==> src/rtl/im_loader.sv <==
// im_loader -- boot-time instruction memory writer and verifier.
//
// Accepts an image of Len bytes over a valid/ready byte stream and writes
// each byte into the byte-addressed instruction memory IM. It then reads the
// image back one big-endian word per cycle through IM's combinational word
// port and compares a 16-bit byte checksum of what was read against the
// checksum of what was written. The processor is held off with Busy for the
// whole load and verify sequence.
//
// Ports:
//   clk, rst         clock; synchronous active-high reset
//   Start, Len       one-cycle load request and image length (sampled in IDLE)
//   InByte, InValid  stream data and valid
//   InReady          stream ready (high only while loading)
//   MemWrite, MemAddr, MemWData   IM byte write port (combinational)
//   InstrAddr, Instr              IM word read port (verify phase)
//   Busy             high while loading or verifying
//   Done             one-cycle pulse at the end of verify
//   Pass             verify result, held until the next accepted Start
//   Error            one-cycle pulse after a rejected Start

module im_loader #(
  parameter int INSTR_MAX  = 128,
  parameter int INSTR_SIZE = 8
) (
  input  logic                  clk,
  input  logic                  rst,
  input  logic                  Start,
  input  logic [7:0]            Len,
  input  logic [INSTR_SIZE-1:0] InByte,
  input  logic                  InValid,
  output logic                  InReady,
  output logic                  MemWrite,
  output logic [31:0]           MemAddr,
  output logic [INSTR_SIZE-1:0] MemWData,
  output logic [31:0]           InstrAddr,
  input  logic [31:0]           Instr,
  output logic                  Busy,
  output logic                  Done,
  output logic                  Pass,
  output logic                  Error
);

  typedef enum logic [1:0] {
    IDLE   = 2'd0,
    LOAD   = 2'd1,
    VERIFY = 2'd2,
    DONE   = 2'd3
  } stateT;

  localparam logic [8:0] MAX_LEN = 9'(INSTR_MAX);

  stateT       stateReg, stateNext;
  logic [7:0]  lenReg;
  logic [7:0]  byteCnt;
  logic [31:0] wordAddr;
  logic [15:0] wrSum;
  logic [15:0] rdSum;
  logic        passReg;
  logic        errorReg;

  // Control strobes decoded from the current state and inputs.
  logic        lenBad;
  logic        acceptStart;
  logic        rejectStart;
  logic        xfer;
  logic        lastByte;
  logic        lastWord;
  logic [15:0] wordSum;
  logic [15:0] rdSumNext;

  // Split the read word into its four bytes, each zero-extended to the
  // checksum width.
  logic [15:0] instrByte [4];

  for (genvar gi = 0; gi < 4; gi++) begin : gByte
    assign instrByte[gi] = {8'd0, Instr[31-8*gi -: 8]};
  end

  assign wordSum   = instrByte[0] + instrByte[1] + instrByte[2] + instrByte[3];
  assign rdSumNext = rdSum + wordSum;

  // Only whole words that fit in IM are loadable.
  assign lenBad      = (Len == 8'd0) || ({1'b0, Len} > MAX_LEN) || (Len[1:0] != 2'b00);
  assign acceptStart = (stateReg == IDLE) && Start && !lenBad;
  assign rejectStart = (stateReg == IDLE) && Start && lenBad;
  assign xfer        = (stateReg == LOAD) && InValid;
  assign lastByte    = xfer && (byteCnt == lenReg - 8'd1);
  // Len is at most 128, so the 8-bit sum cannot wrap before matching.
  assign lastWord    = (stateReg == VERIFY) && ((wordAddr[7:0] + 8'd4) == lenReg);

  // State register.
  always_ff @(posedge clk) begin
    if (rst) begin
      stateReg <= IDLE;
    end else begin
      stateReg <= stateNext;
    end
  end

  // Next-state and combinational outputs.
  always_comb begin
    stateNext = stateReg;
    InReady   = 1'b0;
    MemWrite  = 1'b0;
    MemAddr   = 32'd0;
    MemWData  = '0;
    Busy      = 1'b0;
    Done      = 1'b0;

    case (stateReg)
      IDLE: begin
        if (acceptStart) begin
          stateNext = LOAD;
        end
      end
      LOAD: begin
        InReady  = 1'b1;
        Busy     = 1'b1;
        MemWrite = InValid;
        MemAddr  = {24'd0, byteCnt};
        MemWData = InByte;
        if (lastByte) begin
          stateNext = VERIFY;
        end
      end
      VERIFY: begin
        Busy = 1'b1;
        if (lastWord) begin
          stateNext = DONE;
        end
      end
      DONE: begin
        Done      = 1'b1;
        stateNext = IDLE;
      end
      default: begin
        stateNext = IDLE;
      end
    endcase
  end

  // Datapath: counters, checksums and registered flags.
  always_ff @(posedge clk) begin
    if (rst) begin
      lenReg   <= 8'd0;
      byteCnt  <= 8'd0;
      wordAddr <= 32'd0;
      wrSum    <= 16'd0;
      rdSum    <= 16'd0;
      passReg  <= 1'b0;
      errorReg <= 1'b0;
    end else begin
      errorReg <= rejectStart;

      if (acceptStart) begin
        lenReg   <= Len;
        byteCnt  <= 8'd0;
        wordAddr <= 32'd0;
        wrSum    <= 16'd0;
        rdSum    <= 16'd0;
        passReg  <= 1'b0;
      end

      if (xfer) begin
        byteCnt <= byteCnt + 8'd1;
        wrSum   <= wrSum + 16'(InByte);
      end

      if (stateReg == VERIFY) begin
        rdSum <= rdSumNext;
        if (lastWord) begin
          // Compare with the final word already folded in so that Pass is
          // valid in the same cycle that Done is high. InstrAddr stays on
          // the last word read.
          passReg <= (rdSumNext == wrSum);
        end else begin
          wordAddr <= wordAddr + 32'd4;
        end
      end
    end
  end

  assign InstrAddr = wordAddr;
  assign Pass      = passReg;
  assign Error     = errorReg;

endmodule

==> config.mk <==
export PLATFORM = ihp-sg13g2
export DESIGN_NAME = im_loader
export DESIGN_NICKNAME = d
export VERILOG_FILES = /design/src/rtl/im_loader.sv
export SDC_FILE = /design/constraint.sdc
export NUM_CORES = 1
export LEC_CHECK = 0
export ABC_CLOCK_PERIOD_IN_PS = 6400
export BUFFER_PORTS_ARGS = -buffer_cell sg13g2_buf_1
export CAP_MARGIN = 15
export CORE_AREA = 18 18 162 165
export CTS_CLUSTER_SIZE = 7
export DETAILED_ROUTE_END_ITERATION = 6
export DIE_AREA = 0 0 180 183
export PLACE_DENSITY = 0.84
export SLEW_MARGIN = 20
export SYNTH_ARGS = -nofsm -noshare
export SYNTH_HDL_FRONTEND = slang
export SYNTH_SLANG_ARGS = --single-unit
export TNS_END_PERCENT = 5
==> constraint.sdc <==
create_clock -name clk -period 6.4 [get_ports clk]
set_input_delay 1.28 -clock clk [delete_from_list [all_inputs] [get_ports clk]]
set_output_delay 1.28 -clock clk [all_outputs]
set_load 0.005 [all_outputs]
# Word level (Yosys, flattened, before mapping)

Index checks and enable logic that the tools add are counted.

Register bits after elaboration: 84
Bits of input ports: 52
Output and inout port bits: 78
Logic and storage cells: 64

$add $sub $neg: 9
Reductions and logical operators: 16
$lt $le $gt $ge: 1
Mux-type cells: 21
Equal/unequal tests: 9

Operators with widths:

| cell                  | count |
|---|---|
| $mux 32               | 3 |
| $mux 16               | 3 |
| $add 32x3->32 const B | 1 |
| $mux 8                | 4 |
| $add 16x11->16        | 1 |
| $add 16x8->16         | 1 |
| $eq 16x16->1          | 1 |
| $eq 8x8->1            | 2 |
| $add 10x8->11         | 1 |
| $add 9x8->10          | 1 |
| $add 8x8->9           | 1 |
| $add 8x1->8 const B   | 1 |
| $add 8x3->8 const B   | 1 |
| $gt 8x8->1 const B    | 1 |
| $logic_not 8->1       | 1 |
| $pmux 2 s4            | 1 |
| $sub 8x1->8 const B   | 1 |
| $mux 1                | 7 |
| $logic_and 1x1->1     | 6 |
| $mux 2                | 3 |
| $ne 2x2->1 const B    | 3 |
| $reduce_bool 2->1     | 3 |
| $eq 2x2->1 const B    | 2 |
| $reduce_and 3->1      | 1 |
| other kinds (5)       | 6 |

# Depth between registers and ports, before layout

Gate-level depths: netlist (run 1).

Depth after elaboration: 8
Depth in mapped cells: 17
Mapped depth without buffers: 13

# Least setup slack after synthesis (run 1)

OpenSTA, ideal clock, no wires.

Path type: input to register
Start: input port Instr[7]
End: register passReg (netlist: Pass)
Stages: 16
Required time: 6.272 ns
Library setup time: 0.128 ns
Setup slack: 3.211 ns
Buffers on the path: 3
Data arrival time: 3.061 ns
Path through: buf_1 > xor2_1 > xnor2_1 > xnor2_1 > xnor2_1 > xnor2_1 > or2_1 > buf_1 > nand3_1 > a21oi_1 > a21o_1 > buf_1 > xnor2_1 > a22oi_1 > nand3_1 > o21ai_1

Word-level cells in the longest chain between the ends: 5

Ends and longest elaborated chain:

| element              | line | source |
|---|---|---|
| start, declared      | 37   | `input logic [31:0] Instr,` |
| $add 10x8->11        | 80   | `assign wordSum = instrByte[0] + instrByte[1] + instrByte[2] + instrByte[3];` |
| $add 16x11->16       | 81   | `assign rdSumNext = rdSum + wordSum;` |
| $eq 16x16->1         | 176  | `passReg <= (rdSumNext == wrSum);` |
| $mux 1               | 172  | `if (lastWord) begin` |
| $mux 1               | 170  | `if (stateReg == VERIFY) begin` |
| end signal, assigned | 176  |  |
| end, declared        | 59   | `logic passReg;` |

No other way between the ends.
A chain may end at the register's enable or synchronous reset.

# Final worst setup path (run 1)

Start: input port Instr[14]
End: register passReg (netlist: Pass)

Word-level cells in the longest chain between the ends: 6

Ends and longest elaborated chain:

| element        | line |
|---|---|
| $add 9x8->10   | 80 |
| $add 10x8->11  | 80 |
| $add 16x11->16 | 81 |
| $eq 16x16->1   | 176 |
| $mux 1         | 172 |
| $mux 1         | 170 |

No other way between the ends.

==> results of run 1 <==
==> layer usage <==
layer   vias up  GRT usage
Metal1     3462          -
Metal2     2847      0.260
Metal3      145      0.153
Metal4        2    0.00179
Metal5        -          0
==> kinds of logic (layout without fill, tap and decap cells) <==
logic type,count (synthesis),count (layout),share of synthesized area
AO/OA/AOI/OAI,199,199,0.158
flip-flops,84,84,0.336
buffers and inverters,124,207,0.0768
XOR/XNOR,83,83,0.0985
AND/OR/NAND/NOR,424,424,0.307
other,2,108,0.00119
multiplexers,15,15,0.0223
==> worst paths after layout <==
| kind | from | endpoint | slack, ns | depth (start not counted) |
|---|---|---|---|---|
| max | Instr[14] | Pass$_SDFF_PP0_ | 3.10 | 14 |
| min | InstrAddr[1]$_SDFFE_PP0P_ | InstrAddr[1]$_SDFFE_PP0P_ | 0.31 | 1 |
| max reg2reg | InstrAddr[4]$_SDFF_PP0_ | InstrAddr[31]$_SDFF_PP0_ | 3.76 | 13 |
| min reg2reg | InstrAddr[1]$_SDFFE_PP0P_ | InstrAddr[1]$_SDFFE_PP0P_ | 0.31 | 1 |
==> stage by stage <==
step	power (mW)	std cells	utilization	cell area, µm²
2_1_floorplan	0.900	1037	-	13000
3_3_place_gp	0.937	1091	0.645	13300
3_5_place_dp	0.942	1091	0.645	13300
4_1_cts	1.50	1120	0.684	14100
5_1_grt	1.56	1120	0.684	14100
6_report	1.50	1120	0.684	14100
==> flip-flops by register name, indices dropped and copies added (netlist names) <==
| register | cells |
|---|---|
| Error | 1 |
| InstrAddr | 32 |
| Pass | 1 |
| byteCnt | 8 |
| lenReg | 8 |
| rdSum | 16 |
| stateReg | 2 |
| wrSum | 16 |
==> power groups by stage <==
stage	clock, mW	combinational (mW)	sequential (mW)
2_1_floorplan	0	0.180	0.721
3_3_place_gp	0	0.216	0.722
3_5_place_dp	0	0.220	0.722
4_1_cts	0.564	0.222	0.715
5_1_grt	0.586	0.254	0.715
6_report	0.557	0.225	0.715
==> final cells by class <==
type / count / area, µm² / area share
timing repair buffer: 142 / 1030 / 0.0731
clock buffer: 17 / 749 / 0.0531
sequential: 84 / 4120 / 0.292
clock inverter: 12 / 65.3 / 0.00463
inverter: 36 / 196 / 0.0139
multi-input combinational: 721 / 7160 / 0.508
tie: 108 / 784 / 0.0556
==> cell usage in the layout (no fill, tap or decap), types with 21 or more instances in the layout <==
master	instances
nand3_1	56
xnor2_1	59
xor2_1	24
a21oi_1	88
and2_1	34
inv_1	48
dfrbpq_1	84
tielo	24
or2_1	21
nand2_1	80
tiehi	84
nor2_1	99
nor3_1	36
o21ai_1	71
buf_1	142
==> run_results.csv, run 1 <==
group,metric,value,unit
sta,worstMarginPinSlew,0.491,ns
route,wl_metal3,10.6,mm
yosys,synth.distinct_cells,33,
yosys,yosys.area.top_type,"dfrbpq_1",
floorplanning,start_util,0.593,
yosys,synth_seq_cells,84,
yosys,yosysMostFrequentCell,"nor2_1",
placement,dp_hpwl,19.4,mm
sta,timing.final.ws_setup,3.10,ns
sta,drv_fanout,1,
critical_path,crit_path_cell_trace,"buf_1 > xor2_1 > xnor2_1 > nand3_1 > a21oi_1 > nor3_1 > nor3_1 > nor3_1 > a221oi_1 > a21o_1 > nand3_1 > xor2_1 > nand3_1 > o21ai_1",
yosys,synth_area_per_cell,13.1,µm²
yosys,synth_ff_type,"dfrbpq_1",
final_layout,areaGrowthSynthToFinish,15.3,%
floorplanning,tapCellCount,0,
global_routing,grt_first_pass_wirelength,39.7,mm
route,metal2_length,13.0,mm
critical_path,cp_max_fo,7,
yosys,yosys-top-cells-count,"nor2_1, a21oi_1, dfrbpq_1",
sta,relSlewSlack,0.804,
global_routing,grtUsageTotal,0.100,
power,netSwitchingFraction,0.211,
final_layout,antenna_cells,0,
yosys,synthTopCellsByArea,"dfrbpq_1, xnor2_1, a21oi_1",
route,routed_via_density,5.76,
min_path,hold_class,"flip-flop to flip-flop",
power,p_clk_frac,0.372,
sta,report.final.slew_viol_count,0,
clock_network,numCtsBuffers,17,
sta,fin_tns_setup,0,ns
route,drtIter0Drc,438,
clock_network,cts_setup_buffers,0,
critical_path,crit_buf_inv,1,
floorplanning,core_region_area,20600,µm²
route,vias,6456,
power,powerDensity,106,nW/µm²
clock_network,cts_tree,"built",
placement,routabilityCongestion,0.565,
route,firstDrtPassIters,4,
yosys,netlist.area_leader.share,0.336,
final_layout,fillers,1068,
clock_network,clockBufferDepth,2,
final_layout,finalNetCount,1162,
power,worst_ir_drop_vdd,3.78,mV
route,drc_errors,0,
clock_network,clock-sinks,84,
sta,rsz0062_at_grt,"no",
yosys,syn_inst,931,
critical_path,cp_slowest_stage_delay,0.43,ns
yosys,synth_area,12200,µm²
yosys,yosysWarnings,1,
global_routing,grt_antenna_before_repair,0,
clock_network,h-tree-depth,4,
placement,post-place-ws,2.85,ns
clock_network,cts-resized-gates,0,
status,status,"complete, but fails checks",
critical_path,end_kind,"flip-flop",
floorplanning,die_area,32900,µm²
route,wl_per_cell,21.9,µm
sta,holdWs,0.305,ns
route,top_layer,"Metal5",
critical_path,cp_top_family,"simple AND/OR/NAND/NOR gates",
sta,period_minus_slack,3.30,ns
floorplanning,row_count,38,
critical_path,cp-start-kind,"input port",
power,p_leak,470,nW
global_routing,grt_max_degree,17,
floorplanning,die_height,183,µm
sta,fmax,303,MHz
route,route.metal4.wl,960,µm
placement,portBuffers,105,
sta,finClkSkew,0.00688,ns
power,seq_power_share,0.478,
critical_path,cp.arrival,3.47,ns
run,maxCapViolations,0,
critical_path,cp.required,6.57,ns
status,violations,"max-fanout violations",
sta,min_period_over_period,0.516,
power,cellInternalPower,1.18,mW
power,power.switching,0.316,mW
critical_path,critPathKind,"input port to flip-flop",
route,ant_nets,0,
sta,finalSetupViolCount,0,
route,drt_wl_total,24.6,mm
clock_network,clock_latency,0.29,ns
critical_path,cp_slowest_cell,"a221oi_1",
clock_network,cts-root-buf,"buf_8",
sta,hold_viol_final,0,
clock_network,path_clk_slew,0.03,ns
global_routing,grt_pass1_vias,6411,
floorplanning,fp.dieW,180,µm
final_layout,drive_gt1_frac,0.0223,
floorplanning,pin_count,130,
yosys,yosysSeqAreaShare,0.336,
clock_network,cts_hold_buf,0,
global_routing,grt.overflow.total,0,
power,pwr-share-comb,0.150,
(Power assumes the default switching activity.)
==> run 2, diff against run 1 <==
ABC_CLOCK_PERIOD_IN_PS = 3400   (was 6400)
CORE_AREA = 18 18 165 168   (was 18 18 162 165)
DIE_AREA = 0 0 183 186   (was 0 0 180 183)
PLACE_DENSITY = 0.81   (was 0.84)
clock period = 3.4 ns   (was 6.4 ns; I/O delays follow)
==> run_results.csv, run 2 (synthesis results as in run 1) <==
group,metric,value,unit
status,status,"complete, but fails checks",
status,violations,"max-fanout violations",
floorplanning,die_area,34000,µm²
clock_network,cts-root-buf,"buf_8",
route,drt_wl_total,23.8,mm
global_routing,grt_antenna_before_repair,0,
route,wl_metal3,10.4,mm
final_layout,final_cell_mix,"buf_1, nor2_1, a21oi_1",
route,drtIter0Drc,399,
floorplanning,row_count,39,
min_path,hold_class,"flip-flop to flip-flop",
power,p_total,2.82,mW
floorplanning,core_region_area,21600,µm²
critical_path,cp_slowest_cell,"and4_1",
sta,worstMarginPinSlew,0.473,ns
clock_network,path_clk_slew,0.03,ns
critical_path,cp_slowest_stage_delay,0.32,ns
sta,rsz0062_at_grt,"no",
clock_network,clock_latency,0.29,ns
clock_network,clockBufferDepth,2,
final_layout,largest_register_ffs,32,
final_layout,areaGrowthSynthToFinish,15.3,%
clock_network,cts_hold_buf,0,
final_layout,finalNetCount,1162,
floorplanning,start_util,0.567,
floorplanning,tapCellCount,0,
floorplanning,pin_count,130,
critical_path,cp_common_cell,"nor2_2",
critical_path,cp.arrival,2.93,ns
placement,dp_hpwl,19.1,mm
clock_network,cts_setup_buffers,0,
power,p_leak,526,nW
critical_path,cp-start-kind,"flip-flop",
route,ant_nets,0,
sta,hold_viol_final,0,
placement,post-place-ws,0.483,ns
sta,finalSetupViolCount,0,
route,firstDrtPassIters,5,
final_layout,regArea,4120,µm²
critical_path,critPathKind,"flip-flop to flip-flop",
global_routing,grtUsageTotal,0.0948,
final_layout,fillers,1150,
power,worst_ir_drop_vdd,4.25,mV
floorplanning,fp.dieW,183,µm
critical_path,crit_buf_inv,1,
critical_path,cp.required,3.57,ns
critical_path,cp_top_family,"simple AND/OR/NAND/NOR gates",
final_layout,antenna_cells,0,
sta,finClkSkew,0.00390,ns
sta,period_minus_slack,2.76,ns
clock_network,h-tree-depth,4,
power,powerDensity,200,nW/µm²
sta,report.final.slew_viol_count,0,
route,metal2_length,12.5,mm
run,maxCapViolations,0,
route,routed_via_density,5.73,
critical_path,cp_max_fo,7,
critical_path,crit_path_cell_trace,"buf_1 > nand3_1 > nor2_2 > and2_2 > nand4_1 > nor4_2 > and4_1 > and4_2 > nand3_1 > nor2_2 > and3_1 > nand4_1 > xor2_1 > nor2_2",
sta,fmax,362,MHz
global_routing,grt.overflow.total,0,
sta,timing.final.ws_setup,0.636,ns
clock_network,clock-sinks,84,
global_routing,grt_max_degree,17,
global_routing,grt_pass1_vias,6270,
placement,routabilityCongestion,0.543,
clock_network,cts-resized-gates,0,
floorplanning,die_height,186,µm
sta,relSlewSlack,0.811,
final_layout,multiInputGateArea,7160,µm²
sta,drv_fanout,1,
route,wl_per_cell,21.2,µm
sta,fin_tns_setup,0,ns
critical_path,end_kind,"flip-flop",
sta,min_period_over_period,0.813,
route,route.metal4.wl,928,µm
clock_network,numCtsBuffers,17,
final_layout,drive_gt1_frac,0.0223,
sta,holdWs,0.310,ns
global_routing,grt_first_pass_wirelength,38.3,mm
placement,portBuffers,105,
clock_network,cts_tree,"built",
final_layout,mostFrequentLayoutCell,"buf_1",
route,drc_errors,0,
route,vias,6420,
-- run 2: power by group --
part / internal, mW / total (mW) / switching [mW]
Clock: 0.714 / 1.04 / 0.328
Combinational: 0.165 / 0.427 / 0.262
Sequential: 1.34 / 1.35 / 0.00316
Total: 2.22 / 2.82 / 0.592
-- run 2: final timing paths --
path	startpoint	endpoint	slack [ns]	depth (start not counted)
max	InstrAddr[2]$_SDFF_PP0_	InstrAddr[31]$_SDFF_PP0_	0.64	14
min	InstrAddr[1]$_SDFFE_PP0P_	InstrAddr[1]$_SDFFE_PP0P_	0.31	1
max reg2reg	InstrAddr[2]$_SDFF_PP0_	InstrAddr[31]$_SDFF_PP0_	0.64	14
min reg2reg	InstrAddr[1]$_SDFFE_PP0P_	InstrAddr[1]$_SDFFE_PP0P_	0.31	1
-- run 2: per-stage QoR --
| stage | cells | util | area [µm²] |
|---|---|---|---|
| after floorplan | 1037 | - | 13000 |
| after global placement | 1091 | 0.616 | 13300 |
| after detailed placement | 1091 | 0.616 | 13300 |
| after CTS | 1120 | 0.653 | 14100 |
| after global routing | 1120 | 0.653 | 14100 |
| final | 1120 | 0.653 | 14100 |
-- run 2: cell type report --
class,count,share of cell area
Multi-Input combinational cell,721,0.508
Sequential cell,84,0.292
Timing Repair Buffer,142,0.0731
Tie cell,108,0.0556
Clock buffer,17,0.0531
Inverter,36,0.0139
Clock inverter,12,0.00463
-- run 2: worst register-to-register path, stage by stage (launching register included) --
cell      delay, ns
dfrbpq_1       0.22
buf_1          0.15
nand3_1        0.20
nor2_2         0.12
and2_2         0.15
nand4_1        0.19
nor4_2         0.27
and4_1         0.32
and4_2         0.24
nand3_1        0.15
nor2_2         0.11
and3_1         0.20
nand4_1        0.15
xor2_1         0.13
nor2_2         0.05
-- run 2: layer usage --
metal,vias up,GRT usage,part of all wire
Metal3,174,0.145,0.44
Metal4,2,0.000943,0.039
Metal2,2781,0.246,0.52
Metal1,3463,-,-
Metal5,-,0,0.00063
==> run 3, diff against run 2 <==
ABC_CLOCK_PERIOD_IN_PS = 2900   (was 3400)
clock period = 2.9 ns   (was 3.4 ns; I/O delays follow)
==> run_results.csv, run 3 (synthesis results as in run 1) <==
group,metric,value,unit
status,status,"complete, but fails checks",
status,violations,"max-fanout violations",
critical_path,crit_path_cell_trace,"nand3_1 > nor2_2 > and2_2 > nand4_1 > nor4_2 > and4_1 > and4_2 > nand3_1 > nor2_2 > and3_1 > nand4_1 > xor2_1 > nor2_2",
sta,fin_tns_setup,0,ns
clock_network,numCtsBuffers,17,
min_path,hold_class,"flip-flop to flip-flop",
floorplanning,start_util,0.567,
sta,min_period_over_period,0.898,
critical_path,r2r_start,"InstrAddr[3]$_SDFF_PP0_",
final_layout,final_cell_mix,"buf_1, nor2_1, a21oi_1",
critical_path,worst-path-stages,13,
final_layout,largest_register_ffs,32,
power,pwr-share-comb,0.151,
critical_path,crit_buf_inv,0,
floorplanning,row_count,39,
route,routed_via_density,5.68,
power,netSwitchingFraction,0.210,
final_layout,fin_util,0.657,
floorplanning,die_area,34000,µm²
placement,dp_hpwl,19.3,mm
min_path,min_to,"InstrAddr[1]$_SDFFE_PP0P_",
power,p_leak,523,nW
final_layout,mostFrequentLayoutCell,"buf_1",
clock_network,cts_tree,"built",
critical_path,cp_slowest_stage_delay,0.31,ns
placement,place_inst,1096,
clock_network,cts_hold_buf,0,
floorplanning,tapCellCount,0,
critical_path,cp_slowest_cell,"and4_1",
floorplanning,fp.dieW,183,µm
clock_network,clock-sinks,84,
sta,rsz0062_at_grt,"no",
clock_network,h-tree-depth,4,
route,firstDrtPassIters,4,
sta,finalSetupViolCount,0,
sta,report.final.slew_viol_count,0,
power,p_clk_frac,0.370,
final_layout,antenna_cells,0,
global_routing,grt.overflow.total,0,
final_layout,drive_gt1_frac,0.0221,
sta,hold_viol_final,0,
critical_path,r2r_slack,0.30,ns
route,wl_per_cell,21.2,µm
floorplanning,die_height,186,µm
power,seq_power_share,0.479,
clock_network,cts-resized-gates,0,
min_path,hold_start,"InstrAddr[1]$_SDFFE_PP0P_",
run,maxCapViolations,0,
critical_path,end_kind,"flip-flop",
global_routing,grt_max_degree,17,
power,worst_ir_drop_vdd,7.58,mV
global_routing,grt_pass1_vias,6338,
power,powerDensity,233,nW/µm²
placement,portBuffers,105,
clock_network,path_clk_slew,0.03,ns
critical_path,cp-start-kind,"flip-flop",
final_layout,fin_cells,1130,
sta,finClkSkew,0.00436,ns
route,drt_wl_total,24.0,mm
placement,routabilityCongestion,0.546,
critical_path,cp.arrival,2.77,ns
power,cellInternalPower,2.61,mW
power,power.switching,0.691,mW
clock_network,clock_latency,0.29,ns
sta,worstMarginPinSlew,0.446,ns
critical_path,rr_worst_depth,13,
sta,relSlewSlack,0.822,
critical_path,r2r-end,"InstrAddr[31]$_SDFF_PP0_",
critical_path,cp_max_fo,7,
critical_path,critPathKind,"flip-flop to flip-flop",
critical_path,cp_top_family,"simple AND/OR/NAND/NOR gates",
critical_path,cp.required,3.07,ns
sta,fmax,384,MHz
final_layout,finalNetCount,1172,
min_path,hold_depth,1,
route,drc_errors,0,
critical_path,cp_common_cell,"nor2_2",
global_routing,grtUsageTotal,0.0945,
final_layout,areaGrowthSynthToFinish,15.9,%
global_routing,grt_antenna_before_repair,0,
sta,period_minus_slack,2.60,ns
floorplanning,pin_count,130,
route,drtIter0Drc,367,
route,vias,6416,
sta,drv_fanout,1,
global_routing,grt_first_pass_wirelength,38.4,mm
clock_network,cts-root-buf,"buf_8",
route,ant_nets,0,
clock_network,clockBufferDepth,2,
floorplanning,core_region_area,21600,µm²
## run 3: cell count changes in the layout (fill, tap and decap cells not counted), sizes merged
cell	delta
buf	+10
## run 3: worst max-delay path by stage
| stage | start | endpoint | slack, ns |
|---|---|---|---|
| global placement | Instr[9] | Pass$_SDFF_PP0_ | 0.17 |
| detailed placement | Instr[14] | Pass$_SDFF_PP0_ | 0.11 |
| CTS | InstrAddr[3]$_SDFF_PP0_ | InstrAddr[31]$_SDFF_PP0_ | 0.24 |
| global route | InstrAddr[3]$_SDFF_PP0_ | InstrAddr[31]$_SDFF_PP0_ | 0.05 |
| finish | InstrAddr[3]$_SDFF_PP0_ | InstrAddr[31]$_SDFF_PP0_ | 0.30 |
| floorplan | Instr[7] | Pass$_SDFF_PP0_ | 0.41 |
## run 3: timing repair
item / in CTS / in global routing
endpoints found under the hold margin: 0 / 0
endpoints found under the setup margin: 0 / 1
setup buffers: 0 / 5
## run 3: power by group through the flow
stage               Clock [mW]  Sequential [mW]  Combinational, mW
floorplan                    0             1.59              0.396
global placement             0             1.59              0.478
detailed placement           0             1.59              0.488
CTS                       1.24             1.58              0.491
global route              1.29             1.58              0.557
finish                    1.22             1.58              0.499
## run 3: routing by layer
metal	share of wire	vias up	wire [µm]	global-route usage
Metal3	0.43	144	10200	0.146
Metal4	0.029	0	685	0.000269
Metal5	0	-	0	0
Metal1	-	3495	-	-
Metal2	0.54	2777	13000	0.244
## run 3: cell type report
class | instances | area, µm²
Fill cell | 1138 | 7410
Multi-Input combinational cell | 721 | 7160
Sequential cell | 84 | 4120
Timing Repair Buffer | 152 | 1100
Tie cell | 108 | 784
Clock buffer | 17 | 749
Inverter | 36 | 196
Clock inverter | 12 | 65.3
## run 3: stage by stage
step                      cell area (µm²)  hold slack, ns  power (mW)  worst slack [ns]
after global placement              13300           0.303        2.07             0.169
after global routing                14200           0.325        3.42            0.0463
after CTS                           14100           0.313        3.31             0.239
after floorplan                     13000           0.274        1.99             0.411
final                               14200           0.306        3.30             0.297
after detailed placement            13300           0.305        2.08             0.111
## run 3: worst reg2reg max path, stage by stage (launching register included)
cell	delay (ns)
dfrbpq_1	0.25
nand3_1	0.17
nor2_2	0.10
and2_2	0.14
nand4_1	0.19
nor4_2	0.27
and4_1	0.31
and4_2	0.24
nand3_1	0.16
nor2_2	0.12
and3_1	0.20
nand4_1	0.15
xor2_1	0.13
nor2_2	0.05
